<file path="src/rtl/hazard_stall_controller_if.sv">
// Bundle of ID/EX/MEM hazard inputs and PC/IF-ID control outputs for the
// pipeline hazard stall controller.
interface hazard_stall_controller_if #(
    parameter int REG_ADDR_W = 5,
    parameter int CNT_W      = 16
);
    logic [REG_ADDR_W-1:0] ID_Rs;
    logic [REG_ADDR_W-1:0] ID_Rt;
    logic                  ID_UsesRs;
    logic                  ID_UsesRt;
    logic                  ID_IsBranch;
    logic                  EX_MemRead;
    logic                  EX_RegWrite;
    logic [REG_ADDR_W-1:0] EX_WriteReg;
    logic                  MEM_MemRead;
    logic [REG_ADDR_W-1:0] MEM_WriteReg;
    logic                  BranchTaken;
    logic                  CountClear;
    logic                  PC_WriteEnable;
    logic                  IFID_WriteEnable;
    logic                  IDEX_Bubble;
    logic                  IFID_Flush;
    logic                  Stalling;
    logic [CNT_W-1:0]      StallCount;

    // Pipeline side: drives stage fields, consumes the enables.
    modport master (
        output ID_Rs, ID_Rt, ID_UsesRs, ID_UsesRt, ID_IsBranch,
               EX_MemRead, EX_RegWrite, EX_WriteReg,
               MEM_MemRead, MEM_WriteReg, BranchTaken, CountClear,
        input  PC_WriteEnable, IFID_WriteEnable, IDEX_Bubble,
               IFID_Flush, Stalling, StallCount
    );

    // Controller side.
    modport slave (
        input  ID_Rs, ID_Rt, ID_UsesRs, ID_UsesRt, ID_IsBranch,
               EX_MemRead, EX_RegWrite, EX_WriteReg,
               MEM_MemRead, MEM_WriteReg, BranchTaken, CountClear,
        output PC_WriteEnable, IFID_WriteEnable, IDEX_Bubble,
               IFID_Flush, Stalling, StallCount
    );
endinterface

</file>
<file path="src/rtl/hazard_stall_controller.sv">
// Pipeline hazard controller: load-use with configurable latency, branch-in-ID
// operand hazards, taken-branch IF/ID flush, multi-cycle stall FSM and a
// saturating stall-cycle counter.
module hazard_stall_controller #(
    parameter int REG_ADDR_W   = 5,
    parameter int LOAD_STALL   = 1,
    parameter int BRANCH_STALL = 1,
    parameter int BRANCH_IN_ID = 1,
    parameter int CNT_W        = 16
) (
    input  logic                     Clock,
    input  logic                     Reset,
    hazard_stall_controller_if.slave bus
);

    typedef enum logic {IDLE, STALL} state_t;

    localparam logic       BR_EN = (BRANCH_IN_ID != 0);
    localparam logic [3:0] LS_N  = 4'(LOAD_STALL);
    localparam logic [3:0] LSB_N = 4'(LOAD_STALL + 1);
    localparam logic [3:0] BS_N  = 4'(BRANCH_STALL);

    state_t           state_q, state_d;
    logic [2:0]       cnt_q, cnt_d;
    logic [CNT_W-1:0] count_q, count_d;

    logic       m_ex, m_mem;
    logic       lu, bex, bld;
    logic [3:0] need_n;
    logic       stall_now;
    logic       pc_we, ifid_we, bubble, flush, stalling;

    // Register 0 is hard-wired, so it never creates a dependency.
    assign m_ex  = (bus.EX_WriteReg != '0) &&
                   ((bus.ID_UsesRs && (bus.ID_Rs == bus.EX_WriteReg)) ||
                    (bus.ID_UsesRt && (bus.ID_Rt == bus.EX_WriteReg)));
    assign m_mem = (bus.MEM_WriteReg != '0) &&
                   ((bus.ID_UsesRs && (bus.ID_Rs == bus.MEM_WriteReg)) ||
                    (bus.ID_UsesRt && (bus.ID_Rt == bus.MEM_WriteReg)));

    assign lu  = bus.EX_MemRead && bus.EX_RegWrite && m_ex;
    assign bex = BR_EN && bus.ID_IsBranch && bus.EX_RegWrite && !bus.EX_MemRead && m_ex;
    assign bld = BR_EN && bus.ID_IsBranch && bus.MEM_MemRead && m_mem;

    // Required stall length: maximum over all active hazard terms.
    always_comb begin
        need_n = '0;
        if (bld) need_n = 4'd1;
        if (bex && (BS_N > need_n)) need_n = BS_N;
        if (lu && (LS_N > need_n)) need_n = LS_N;
        if (lu && bus.ID_IsBranch && BR_EN) need_n = LSB_N;
    end

    // Stall FSM next state and remaining-cycle counter.
    always_comb begin
        state_d   = state_q;
        cnt_d     = cnt_q;
        stall_now = 1'b0;
        unique case (state_q)
            IDLE: begin
                if (need_n != '0) begin
                    stall_now = 1'b1;
                    cnt_d     = 3'(need_n - 4'd1);
                    if (need_n > 4'd1) state_d = STALL;
                end
            end
            STALL: begin
                stall_now = 1'b1;
                cnt_d     = cnt_q - 3'd1;
                if (cnt_q == 3'd1) state_d = IDLE;
            end
            default: state_d = IDLE;
        endcase
    end

    // Output decode; reset overrides everything so the pipeline free-runs.
    always_comb begin
        pc_we    = 1'b1;
        ifid_we  = 1'b1;
        bubble   = 1'b0;
        flush    = 1'b0;
        stalling = 1'b0;
        if (Reset) begin
            if (stall_now) begin
                pc_we   = 1'b0;
                ifid_we = 1'b0;
                bubble  = 1'b1;
            end
            stalling = (state_q == STALL);
            flush    = BR_EN && bus.BranchTaken && !stall_now;
        end
    end

    // Saturating stall-cycle counter; clear wins over increment.
    always_comb begin
        count_d = count_q;
        if (bus.CountClear) begin
            count_d = '0;
        end else if (stall_now && (count_q != '1)) begin
            count_d = count_q + 1'b1;
        end
    end

    // State, stall counter and performance counter registers.
    always_ff @(posedge Clock or negedge Reset) begin
        if (!Reset) begin
            state_q <= IDLE;
            cnt_q   <= '0;
            count_q <= '0;
        end else begin
            state_q <= state_d;
            cnt_q   <= cnt_d;
            count_q <= count_d;
        end
    end

    assign bus.PC_WriteEnable   = pc_we;
    assign bus.IFID_WriteEnable = ifid_we;
    assign bus.IDEX_Bubble      = bubble;
    assign bus.IFID_Flush       = flush;
    assign bus.Stalling         = stalling;
    assign bus.StallCount       = count_q;

endmodule

</file>
<file path="src/flat_wrapper.sv">
// flat-port wrapper written by rule: the top's interface ports become plain ports
module hazard_stall_controller_flat 
#(
    parameter int REG_ADDR_W   = 5,
    parameter int LOAD_STALL   = 1,
    parameter int BRANCH_STALL = 1,
    parameter int BRANCH_IN_ID = 1,
    parameter int CNT_W        = 16
)
  (Clock, Reset, bus_ID_Rs, bus_ID_Rt, bus_ID_UsesRs, bus_ID_UsesRt, bus_ID_IsBranch, bus_EX_MemRead, bus_EX_RegWrite, bus_EX_WriteReg, bus_MEM_MemRead, bus_MEM_WriteReg, bus_BranchTaken, bus_CountClear, bus_PC_WriteEnable, bus_IFID_WriteEnable, bus_IDEX_Bubble, bus_IFID_Flush, bus_Stalling, bus_StallCount);
  hazard_stall_controller_if #(.REG_ADDR_W(REG_ADDR_W), .CNT_W(CNT_W)) bus_i ();
  input  logic Clock;
  input  logic Reset;
  input wire logic [$bits(bus_i.ID_Rs)-1:0] bus_ID_Rs;
  input wire logic [$bits(bus_i.ID_Rt)-1:0] bus_ID_Rt;
  input wire logic [$bits(bus_i.ID_UsesRs)-1:0] bus_ID_UsesRs;
  input wire logic [$bits(bus_i.ID_UsesRt)-1:0] bus_ID_UsesRt;
  input wire logic [$bits(bus_i.ID_IsBranch)-1:0] bus_ID_IsBranch;
  input wire logic [$bits(bus_i.EX_MemRead)-1:0] bus_EX_MemRead;
  input wire logic [$bits(bus_i.EX_RegWrite)-1:0] bus_EX_RegWrite;
  input wire logic [$bits(bus_i.EX_WriteReg)-1:0] bus_EX_WriteReg;
  input wire logic [$bits(bus_i.MEM_MemRead)-1:0] bus_MEM_MemRead;
  input wire logic [$bits(bus_i.MEM_WriteReg)-1:0] bus_MEM_WriteReg;
  input wire logic [$bits(bus_i.BranchTaken)-1:0] bus_BranchTaken;
  input wire logic [$bits(bus_i.CountClear)-1:0] bus_CountClear;
  output wire logic [$bits(bus_i.PC_WriteEnable)-1:0] bus_PC_WriteEnable;
  output wire logic [$bits(bus_i.IFID_WriteEnable)-1:0] bus_IFID_WriteEnable;
  output wire logic [$bits(bus_i.IDEX_Bubble)-1:0] bus_IDEX_Bubble;
  output wire logic [$bits(bus_i.IFID_Flush)-1:0] bus_IFID_Flush;
  output wire logic [$bits(bus_i.Stalling)-1:0] bus_Stalling;
  output wire logic [$bits(bus_i.StallCount)-1:0] bus_StallCount;
  assign bus_i.ID_Rs = bus_ID_Rs;
  assign bus_i.ID_Rt = bus_ID_Rt;
  assign bus_i.ID_UsesRs = bus_ID_UsesRs;
  assign bus_i.ID_UsesRt = bus_ID_UsesRt;
  assign bus_i.ID_IsBranch = bus_ID_IsBranch;
  assign bus_i.EX_MemRead = bus_EX_MemRead;
  assign bus_i.EX_RegWrite = bus_EX_RegWrite;
  assign bus_i.EX_WriteReg = bus_EX_WriteReg;
  assign bus_i.MEM_MemRead = bus_MEM_MemRead;
  assign bus_i.MEM_WriteReg = bus_MEM_WriteReg;
  assign bus_i.BranchTaken = bus_BranchTaken;
  assign bus_i.CountClear = bus_CountClear;
  assign bus_PC_WriteEnable = bus_i.PC_WriteEnable;
  assign bus_IFID_WriteEnable = bus_i.IFID_WriteEnable;
  assign bus_IDEX_Bubble = bus_i.IDEX_Bubble;
  assign bus_IFID_Flush = bus_i.IFID_Flush;
  assign bus_Stalling = bus_i.Stalling;
  assign bus_StallCount = bus_i.StallCount;
  hazard_stall_controller #(.REG_ADDR_W(REG_ADDR_W), .LOAD_STALL(LOAD_STALL), .BRANCH_STALL(BRANCH_STALL), .BRANCH_IN_ID(BRANCH_IN_ID), .CNT_W(CNT_W)) u_core (.Clock(Clock), .Reset(Reset), .bus(bus_i));
endmodule
</file>
<file path="config.mk">
export PLATFORM = asap7
export DESIGN_NAME = hazard_stall_controller_flat
export DESIGN_NICKNAME = d
export VERILOG_FILES = /design/src/rtl/hazard_stall_controller_if.sv /design/src/rtl/hazard_stall_controller.sv /design/src/flat_wrapper.sv
export SDC_FILE = /design/constraint.sdc
export NUM_CORES = 1
export LEC_CHECK = 0
export ABC_AREA = 1
export ABC_CLOCK_PERIOD_IN_PS = 297
export BUFFER_PORTS_ARGS = -buffer_cell BUFx2_ASAP7_75t_R
export CORE_MARGIN = 2.5
export CORE_UTILIZATION = 50
export CORNER = BC
export DETAILED_ROUTE_END_ITERATION = 8
export PLACE_DENSITY = 0.75
export SETUP_SLACK_MARGIN = 40.0
export SYNTH_ARGS = -nofsm -noshare
export SYNTH_HDL_FRONTEND = slang
export SYNTH_SLANG_ARGS = --single-unit
</file>
<file path="constraint.sdc">
# times in ps, capacitances in fF
create_clock -name Clock -period 297 [get_ports Clock]
set_input_delay 59.4 -clock Clock [delete_from_list [all_inputs] [get_ports Clock]]
set_output_delay 59.4 -clock Clock [all_outputs]
set_load 2 [all_outputs]
</file>
==> out/metrics.csv, run 1 <==
metric,value,unit
max-cap check violation count,0,
P_sw,0.211,mW
Internal,0.229,mW
antenna diode count,0,
sum of negative setup slack,0,ps
"most common cell after layout, fill and taps aside",NAND2x1,
gr ovfl total,0,
worst skew pair latency,37,ps
Core Area,63.8,µm²
Hold Path Class,input port to asynchronous set/reset pin,
sw frac,48.0,%
Final ANT Viol Nets,0,
critical path class,input port to output pin,
final max-slew violation count,0,
Vias per Instance,5.63,
hpwl dp,572,µm
clk slew on worst S/H paths,30,ps
Tmin final,258,ps
DRC,0,
Clock Skew,3.79,ps
Slew HR,77.4,%
WP data arrival,198,ps
PwrDens,10400,mW/mm²
DRT iter0 DRCs,45,
vias in the first global route,2224,
number of top-level pins,51,
worst endpoint required time,238,ps
fmax,3880,MHz
Crit. End Element,output pin,
CTS buffer count,3,
router iterations before antenna repair,3,
Die ar.,175,µm²
Die W,13.2,µm
worst setup margin,39.4,ps
share of cells above drive strength 1,40.6,%
Hold Fails Final Rpt,0,
clk buf depth,2,
overall via count from detail_route,2297,
H-tree depth,1,
CTS tree,built,
Final Total Pwr,0.441,mW
Starting Density,52.9,%
first-pass GRT wire length,1.08,mm
worst-margin pin slew,72.2,ps
VDD IR max,2510,µV
final WL,691,µm
cells after synthesis,272,
routability cong.,0.541,
syn_area_per_cell,0.124,µm²
clk sink count,20,
count of state elements after synthesis,20,
Ys Warns,1,
ys async rst share,100,%
Leakage Power,25.1,nW
Finished Core Util,66.3,%
status,completed,
num rows,29,
sequential area share after synthesis,22.5,%
Worst setup SP type,input port,
ys flop type,DFFASRHQNx1,
Cell variety after synth,33,
WL/cell,1.69,µm
final period utilization,86.7,%
Clk network pwr share,11.7,%
Die Y,13.2,µm
"Max FO, Critical Path",4,
CTS Hold Bufs,0,
RSZ-0062 raised after global routing,yes,
Post-Place Worst Slack,27.1,ps
Nets,381,
count of final setup violators,0,
Comb pwr share,60.1,%
WHS,27.7,ps
largest net degree at the start of global routing,23,
most frequent cells in the layout,"NAND2x1 (39), INVx1 (33), NOR2x1 (31), BUFx2 (31), NAND2x2 (30)",
Seq pwr share,28.3,%
total global-route track usage,4.69,%
cell area after synthesis,33.8,µm²
port bufs,50,
root buffer cell,BUFx2,
area delta synth->final,25.3,%
==> power by group through the flow <==
stage / sequential (mW) / combinational [mW] / clock, mW
floorplan: 0.119 / 0.211 / 0
global placement: 0.127 / 0.242 / 0
detailed placement: 0.128 / 0.244 / 0
CTS: 0.125 / 0.255 / 0.0519
global route: 0.127 / 0.277 / 0.0555
finish: 0.125 / 0.265 / 0.0514
==> synthesized netlist by cell type (4+ instances only) <==
master / number / share of area, %
INVx1: 39 / 5.1
AOI21x1: 9 / 3.1
XOR2x2: 4 / 1.9
NOR2x1: 31 / 8.0
OAI21x1: 10 / 3.5
NAND2x1: 42 / 11
NAND3x1: 11 / 5.2
AND2x2: 4 / 1.0
XNOR2x2: 5 / 2.4
NOR2x2: 4 / 1.7
OAI22x1: 4 / 1.7
DFFASRHQNx1: 20 / 22
NAND2x2: 27 / 12
AND3x1: 10 / 2.6
INVx2: 13 / 2.2
NOR3x1: 4 / 1.9
AO21x1: 4 / 1.0
XNOR2x1: 6 / 3.1
==> final cells by class <==
cell class,instances,area (µm²)
inverter,54,2.86
clock inverter,1,0.0729
tap,58,1.69
tie,20,0.875
multi-input combinational,190,22.9
fill,325,21.5
timing repair buffer,62,6.15
clock buffer,3,0.219
sequential,20,7.58
==> per-layer routing <==
metal	vias to the layer above	routed length [µm]	share of wire, %	GRT usage, %
M1	947	-	-	-
M2	1230	241	35	8.96
M3	95	359	52	10.0
M4	25	60	8.7	1.97
M5	0	29	4.2	1.71
M6	0	0	0	0
M7	-	0	0	0
==> path summary, 6_finish.rpt <==
path                                                            start                                    end  slack, ps  cells after the start
worst min register to register  u_core.bus.StallCount[12]$_DFFE_PN0P_  u_core.bus.StallCount[12]$_DFFE_PN0P_         44                      1
max in group asynchronous                                       Reset   u_core.bus.StallCount[8]$_DFFE_PN0P_        251                      1
worst max-delay path                               bus_EX_WriteReg[1]                     bus_PC_WriteEnable         39                     11
worst max register to register   u_core.bus.StallCount[0]$_DFFE_PN0P_  u_core.bus.StallCount[13]$_DFFE_PN0P_         60                     10
min in group Clock              u_core.bus.StallCount[12]$_DFFE_PN0P_  u_core.bus.StallCount[12]$_DFFE_PN0P_         44                      1
worst min-delay path                                            Reset   u_core.bus.StallCount[0]$_DFFE_PN0P_         28                      1
==> timing repair <==
action / in CTS / in global routing
setup endpoints to repair: 4 / 4
pin swaps: 17 / 23
setup buffers: 6 / 4
resized for setup: 25 / 38
==> state kept, by name, indices dropped and copies added (netlist names) <==
register / flops
u_core.bus.StallCount: 16
u_core.cnt_q: 3
u_core.state_q: 1
==> critical path: stages <==
cell and delay (ps):
BUFx4f 14, XOR2x1 19, NOR2x1 11, NAND2x1 12
NOR2x1 10, OAI21x1 11, NOR2x1 9, NOR2x1 14
NOR2x1 13, INVx2 9, BUFx3 15
==> kinds of logic (layout without fill, tap and decap cells) <==
kind of cell / after synthesis / count (layout) / synth area share (%)
and+or+nand+nor: 139 / 139 / 46.5
buffers and inverters: 61 / 120 / 10.6
AOI/OAI and AO/OA: 34 / 34 / 11.9
DFF: 20 / 20 / 22.5
xor gates and xnor gates: 17 / 17 / 8.42
other: 1 / 20 / 0.130
==> metrics by stage <==
stage | cell area (µm²) | std cells
2_1_floorplan | 34.6 | 291
3_3_place_gp | 39.2 | 394
3_5_place_dp | 39.2 | 394
4_1_cts | 40.6 | 404
5_1_grt | 42.3 | 408
6_report | 42.3 | 408
No activity file was read; power rests on OpenSTA's default activity.
==> run 2: changes to the inputs <==
--- a/config.mk
+++ b/config.mk
@@ -12,6 +12,7 @@
 export CORE_UTILIZATION = 50
 export CORNER = BC
 export DETAILED_ROUTE_END_ITERATION = 8
+export MAX_ROUTING_LAYER = M5
 export PLACE_DENSITY = 0.75
 export SETUP_SLACK_MARGIN = 40.0
 export SYNTH_ARGS = -nofsm -noshare
==> out/metrics.csv, run 2 (synthesis gave the netlist of run 1 again) <==
metric,value,unit
status,completed,
gr ovfl total,0,
finished layout cell area,42.6,µm²
Final ANT Viol Nets,0,
Starting Density,52.9,%
final period utilization,85.5,%
port bufs,50,
WL/cell,1.70,µm
CTS Hold Bufs,0,
max-cap check violation count,0,
Tmin final,254,ps
Die Y,13.2,µm
count of final setup violators,0,
sw frac,47.9,%
worst endpoint required time,238,ps
max FFs per register,16,
Crit. End Element,output pin,
sum of negative setup slack,0,ps
clk sink count,20,
total global-route track usage,6.22,%
Die W,13.2,µm
worst skew pair latency,36,ps
"Max FO, Critical Path",3,
H-tree depth,1,
Critical path origin,bus_ID_Rs[1],
Internal,0.229,mW
Seq pwr share,28.4,%
Comb pwr share,60.1,%
clk buf depth,2,
"most common cell after layout, fill and taps aside",NAND2x1,
CTS buffer count,3,
root buffer cell,BUFx2,
CTS tree,built,
final WL,703,µm
area delta synth->final,26.1,%
PwrDens,10300,mW/mm²
routability cong.,0.584,
Die ar.,175,µm²
WP data arrival,194,ps
R2R setup slack,60,ps
clk slew on worst S/H paths,29,ps
VDD IR max,3060,µV
Leakage Power,25.2,nW
hpwl dp,574,µm
Hold Fails Final Rpt,0,
Slew HR,75.8,%
Nets,387,
P_sw,0.211,mW
number of top-level pins,51,
antenna diode count,0,
vias in the first global route,2322,
Final Total Pwr,0.440,mW
Finished Layout Cells,414,
DRC,0,
RSZ-0062 raised after global routing,yes,
final max-slew violation count,0,
Hold Path Class,input port to asynchronous set/reset pin,
placed cells,394,
r2r endpoint,u_core.bus.StallCount[13]$_DFFE_PN0P_,
Core Area,63.8,µm²
overall via count from detail_route,2322,
first-pass GRT wire length,1.11,mm
Post-DP Area,39.2,µm²
DRT iter0 DRCs,41,
Worst setup SP type,input port,
Clk network pwr share,11.5,%
share of cells above drive strength 1,41.9,%
critical path class,input port to output pin,
Vias per Instance,5.61,
fmax,3940,MHz
Clock Skew,3.73,ps
FF-to-FF Start,u_core.bus.StallCount[0]$_DFFE_PN0P_,
router iterations before antenna repair,3,
worst-margin pin slew,77.5,ps
most frequent cells in the layout,"NAND2x1 (39), INVx1 (33), BUFx2 (31)",
num rows,29,
Worst R2R Path Depth,9,
largest net degree at the start of global routing,23,
## run 2: through the flow
step                      util [%]  worst slack [ps]  hold WS, ps
after floorplan                  -              41.0         39.6
after global placement        61.5              29.5         41.6
after detailed placement      61.5              28.0         41.6
after CTS                     63.7              40.2         29.2
after global routing          66.7              34.8         27.1
final                         66.7              43.1         26.8
## run 2: routing by layer
metal | routed length [µm] | track usage (%)
M4 | 74 | 2.40
M6 | 0 | -
M5 | 29 | 1.62
M3 | 365 | 10.2
M7 | 0 | -
M2 | 233 | 8.93
## run 2: how the worst max path moves through the flow
stage | endpoint | slack [ps]
global route | bus_PC_WriteEnable | 35
detailed placement | bus_PC_WriteEnable | 28
CTS | bus_PC_WriteEnable | 40
global placement | bus_PC_WriteEnable | 30
finish | bus_PC_WriteEnable | 43
floorplan | bus_PC_WriteEnable | 41
## run 2: timing repair
| action | in CTS | in global routing |
|---|---|---|
| resized for setup | 26 | 34 |
| setup endpoints to repair | 4 | 4 |
| setup buffers | 6 | 10 |
| pin swaps | 12 | 24 |
| gates cloned | 0 | 0 |
## run 2: layout make-up
class                   instances  area [µm²]
tie cells                      20       0.875
fillers                       334        21.3
multi-input cells             190        22.9
clock inverters                 1      0.0729
well taps                      58        1.69
flip-flops and latches         20        7.58
repair buffers                 68        6.39
clock buffers                   3       0.219
inverters                      54        2.84
## run 2: power groups by stage
stage | logic (mW) | clock network, mW | registers (mW)
after floorplan | 0.211 | 0 | 0.119
after global placement | 0.242 | 0 | 0.127
after detailed placement | 0.244 | 0 | 0.128
after CTS | 0.255 | 0.0516 | 0.125
after global routing | 0.278 | 0.0542 | 0.127
final | 0.265 | 0.0505 | 0.125
## run 2: critical path: stages
cell and delay, ps:
BUFx3 13, XOR2x1 18, NOR2x1 10, NAND2x1 12, NOR2x1 11, OAI21x1 12
NOR2x1 9, NOR2x1 14, NOR2x1 13, INVx2 8, BUFx3 14
==> run 3: changes to the inputs <==
--- a/config.mk
+++ b/config.mk
@@ -5,7 +5,6 @@
 export SDC_FILE = /design/constraint.sdc
 export NUM_CORES = 1
 export LEC_CHECK = 0
-export ABC_AREA = 1
 export ABC_CLOCK_PERIOD_IN_PS = 297
 export BUFFER_PORTS_ARGS = -buffer_cell BUFx2_ASAP7_75t_R
 export CORE_MARGIN = 2.5
@@ -13,7 +12,7 @@
 export CORNER = BC
 export DETAILED_ROUTE_END_ITERATION = 8
 export MAX_ROUTING_LAYER = M5
-export PLACE_DENSITY = 0.75
+export PLACE_DENSITY = 0.79
 export SETUP_SLACK_MARGIN = 40.0
 export SYNTH_ARGS = -nofsm -noshare
 export SYNTH_HDL_FRONTEND = slang
==> out/metrics.csv, run 3 <==
metric,value,unit
share of cells above drive strength 1,49.2,%
Nets,273,
Leakage Power,18.5,nW
multi-input combinational cell area,12.7,µm²
number of top-level pins,51,
DRT iter0 DRCs,35,
worst skew pair latency,35,ps
"Max FO, Critical Path",3,
critical path class,input port to output pin,
final WL,526,µm
antenna diode count,0,
fmax,3800,MHz
cells after synthesis,160,
Cell variety after synth,33,
Die ar.,134,µm²
Vias per Instance,5.89,
final period utilization,88.7,%
Tmin final,263,ps
first-pass GRT wire length,805,µm
Clock Skew,3.52,ps
xor/xnor share of the synthesized area,16.3,%
Worst setup SP type,input port,
final max-slew violation count,0,
crit path cell chain,BUFx12f -> XNOR2x2 -> OA211x2 -> AND4x1 -> OA21x2 -> OR2x2 -> AND2x4 -> INVx4 -> BUFx6f,
syn_area_per_cell,0.135,µm²
DRC,0,
Crit. End Element,output pin,
root buffer cell,BUFx2,
ys async rst share,100,%
worst-margin pin slew,74.8,ps
"Slowest-stage cell, CP",OA211x2,
Hold Fails Final Rpt,0,
Slew HR,76.6,%
Synth top area share,35.0,%
area delta synth->final,38.6,%
largest area contributor in the netlist,DFFASRHQNx1,
Hold Path Class,input port to register,
most frequent cells in the layout,"BUFx2 (30), INVx1 (22), XNOR2x2 (21)",
Final ANT Viol Nets,0,
Starting Density,53.4,%
Worst Path Buf+Inv,3,
vias in the first global route,1651,
total global-route track usage,5.98,%
port bufs,50,
hpwl dp,433,µm
clk sink count,20,
FF/Latch Area,7.58,µm²
RSZ-0062 raised after global routing,yes,
routability cong.,0.589,
max-cap check violation count,0,
Ys Warns,1,
WL/cell,1.83,µm
"delay-heaviest family, CP",simple AND/OR/NAND/NOR gates,
CTS buffer count,3,
H-tree depth,1,
adder-cell share of the synthesized area,0,%
router iterations before antenna repair,2,
Die W,11.6,µm
cell area after synthesis,21.7,µm²
PwrDens,12800,mW/mm²
WP data arrival,204,ps
CTS Hold Bufs,0,
Simple-Gate Fraction of Synth Area,24.4,%
sum of negative setup slack,0,ps
"most common cell after layout, fill and taps aside",BUFx2,
count of state elements after synthesis,20,
status,completed,
FILL cells,226,
Core Area,40.6,µm²
finished layout cell area,30.0,µm²
"count leader, synth",INVx1,
CTS tree,built,
num rows,23,
"top cells by count, synth","INVx1 (23), XNOR2x2 (21), DFFASRHQNx1 (20)",
VDD IR max,5000,µV
ys flop type,DFFASRHQNx1,
Compound-Gate Fraction of Synth Area,17.2,%
Die Y,11.6,µm
largest family of logic cells by synthesized area,simple AND/OR/NAND/NOR gates,
clk buf depth,2,
count of final setup violators,0,
worst endpoint required time,238,ps
overall via count from detail_route,1695,
max FFs per register,16,
Post-DP Area,27.6,µm²
CP peak stage delay,24,ps
largest net degree at the start of global routing,24,
ranking of synthesized cells by area,"DFFASRHQNx1 (35%), XNOR2x2 (16%), AO21x1 (5.2%), NAND2x1 (4.8%), INVx1 (4.6%)",
clk slew on worst S/H paths,26,ps
gr ovfl total,0,
sequential area share after synthesis,35.0,%
-- run 3: worst reg2reg max path, stage by stage (launching register included) --
cell and delay [ps]:
DFFASRHQNx1 47, OR3x2 29, OR4x2 34, OR4x2 34
OR3x1 25, OA21x2 20, BUFx6f 18, BUFx3 18
AO31x2 14, AND3x1 12
-- run 3: final cells by class --
cell class,instances,share of cell area (%)
flip-flops and latches,20,25.2
clock buffers,3,0.728
tie cells,20,2.91
well taps,46,4.47
multi-input cells,111,42.2
clock inverters,1,0.243
inverters,23,3.50
repair buffers,64,20.7
-- run 3: cells by family (layout without fill, tap and decap cells) --
| logic type | count (synthesis) | in the layout |
|---|---|---|
| buffers and inverters | 28 | 91 |
| AND/OR/NAND/NOR | 56 | 56 |
| XOR/XNOR | 22 | 22 |
| AO/OA/AOI/OAI | 33 | 33 |
| flip-flops | 20 | 20 |
| other | 1 | 20 |
-- run 3: what timing repair did --
item,CTS,global route
endpoints found under the setup margin,16,10
gates resized for setup,18,32
pin swaps,9,24
setup buffers,7,3
-- run 3: final timing paths --
| path | start | endpoint | slack [ps] | cells past startpoint |
|---|---|---|---|---|
| min in group asynchronous | Reset | u_core.bus.StallCount[8]$_DFFE_PN0P_ | 30 | 1 |
| worst min register to register | u_core.cnt_q[2]$_DFFE_PN0P_ | u_core.cnt_q[2]$_DFFE_PN0P_ | 46 | 1 |
| worst min-delay path | bus_CountClear | u_core.bus.StallCount[14]$_DFFE_PN0P_ | 30 | 2 |
| max in group asynchronous | Reset | u_core.state_q$_DFF_PN0_ | 248 | 1 |
| worst max register to register | u_core.bus.StallCount[0]$_DFFE_PN0P_ | u_core.bus.StallCount[9]$_DFFE_PN0P_ | 45 | 9 |
| worst max-delay path | bus_EX_WriteReg[2] | bus_IFID_WriteEnable | 34 | 9 |
-- run 3: layer usage --
metal / routed length, µm / global-route usage [%] / share of wire [%]
M5: 16 / 1.42 / 3.0
M2: 158 / 7.69 / 30
M3: 256 / 9.41 / 49
M4: 94 / 3.96 / 18
M7: 0 / - / 0
M6: 0 / - / 0
-- run 3: through the flow --
| step | setup WS (ps) | util (%) | total power [mW] | std cells | hold WS (ps) |
|---|---|---|---|---|---|
| 6_report | 33.7 | 74.0 | 0.386 | 288 | 29.7 |
| 5_1_grt | 28.9 | 74.0 | 0.400 | 288 | 29.8 |
| 4_1_cts | 32.0 | 71.4 | 0.378 | 285 | 29.0 |
| 3_5_place_dp | 25.2 | 67.9 | 0.311 | 274 | 43.9 |
| 3_3_place_gp | 25.9 | 67.9 | 0.310 | 274 | 44.1 |
| 2_1_floorplan | 33.0 | - | 0.279 | 179 | 42.0 |
-- run 3: where the power goes --
part | internal [mW] | switching [mW] | total (mW)
registers | 0.0893 | 0.0200 | 0.109
clock network | 0.0157 | 0.0331 | 0.0488
logic | 0.127 | 0.101 | 0.228
total | 0.232 | 0.154 | 0.386
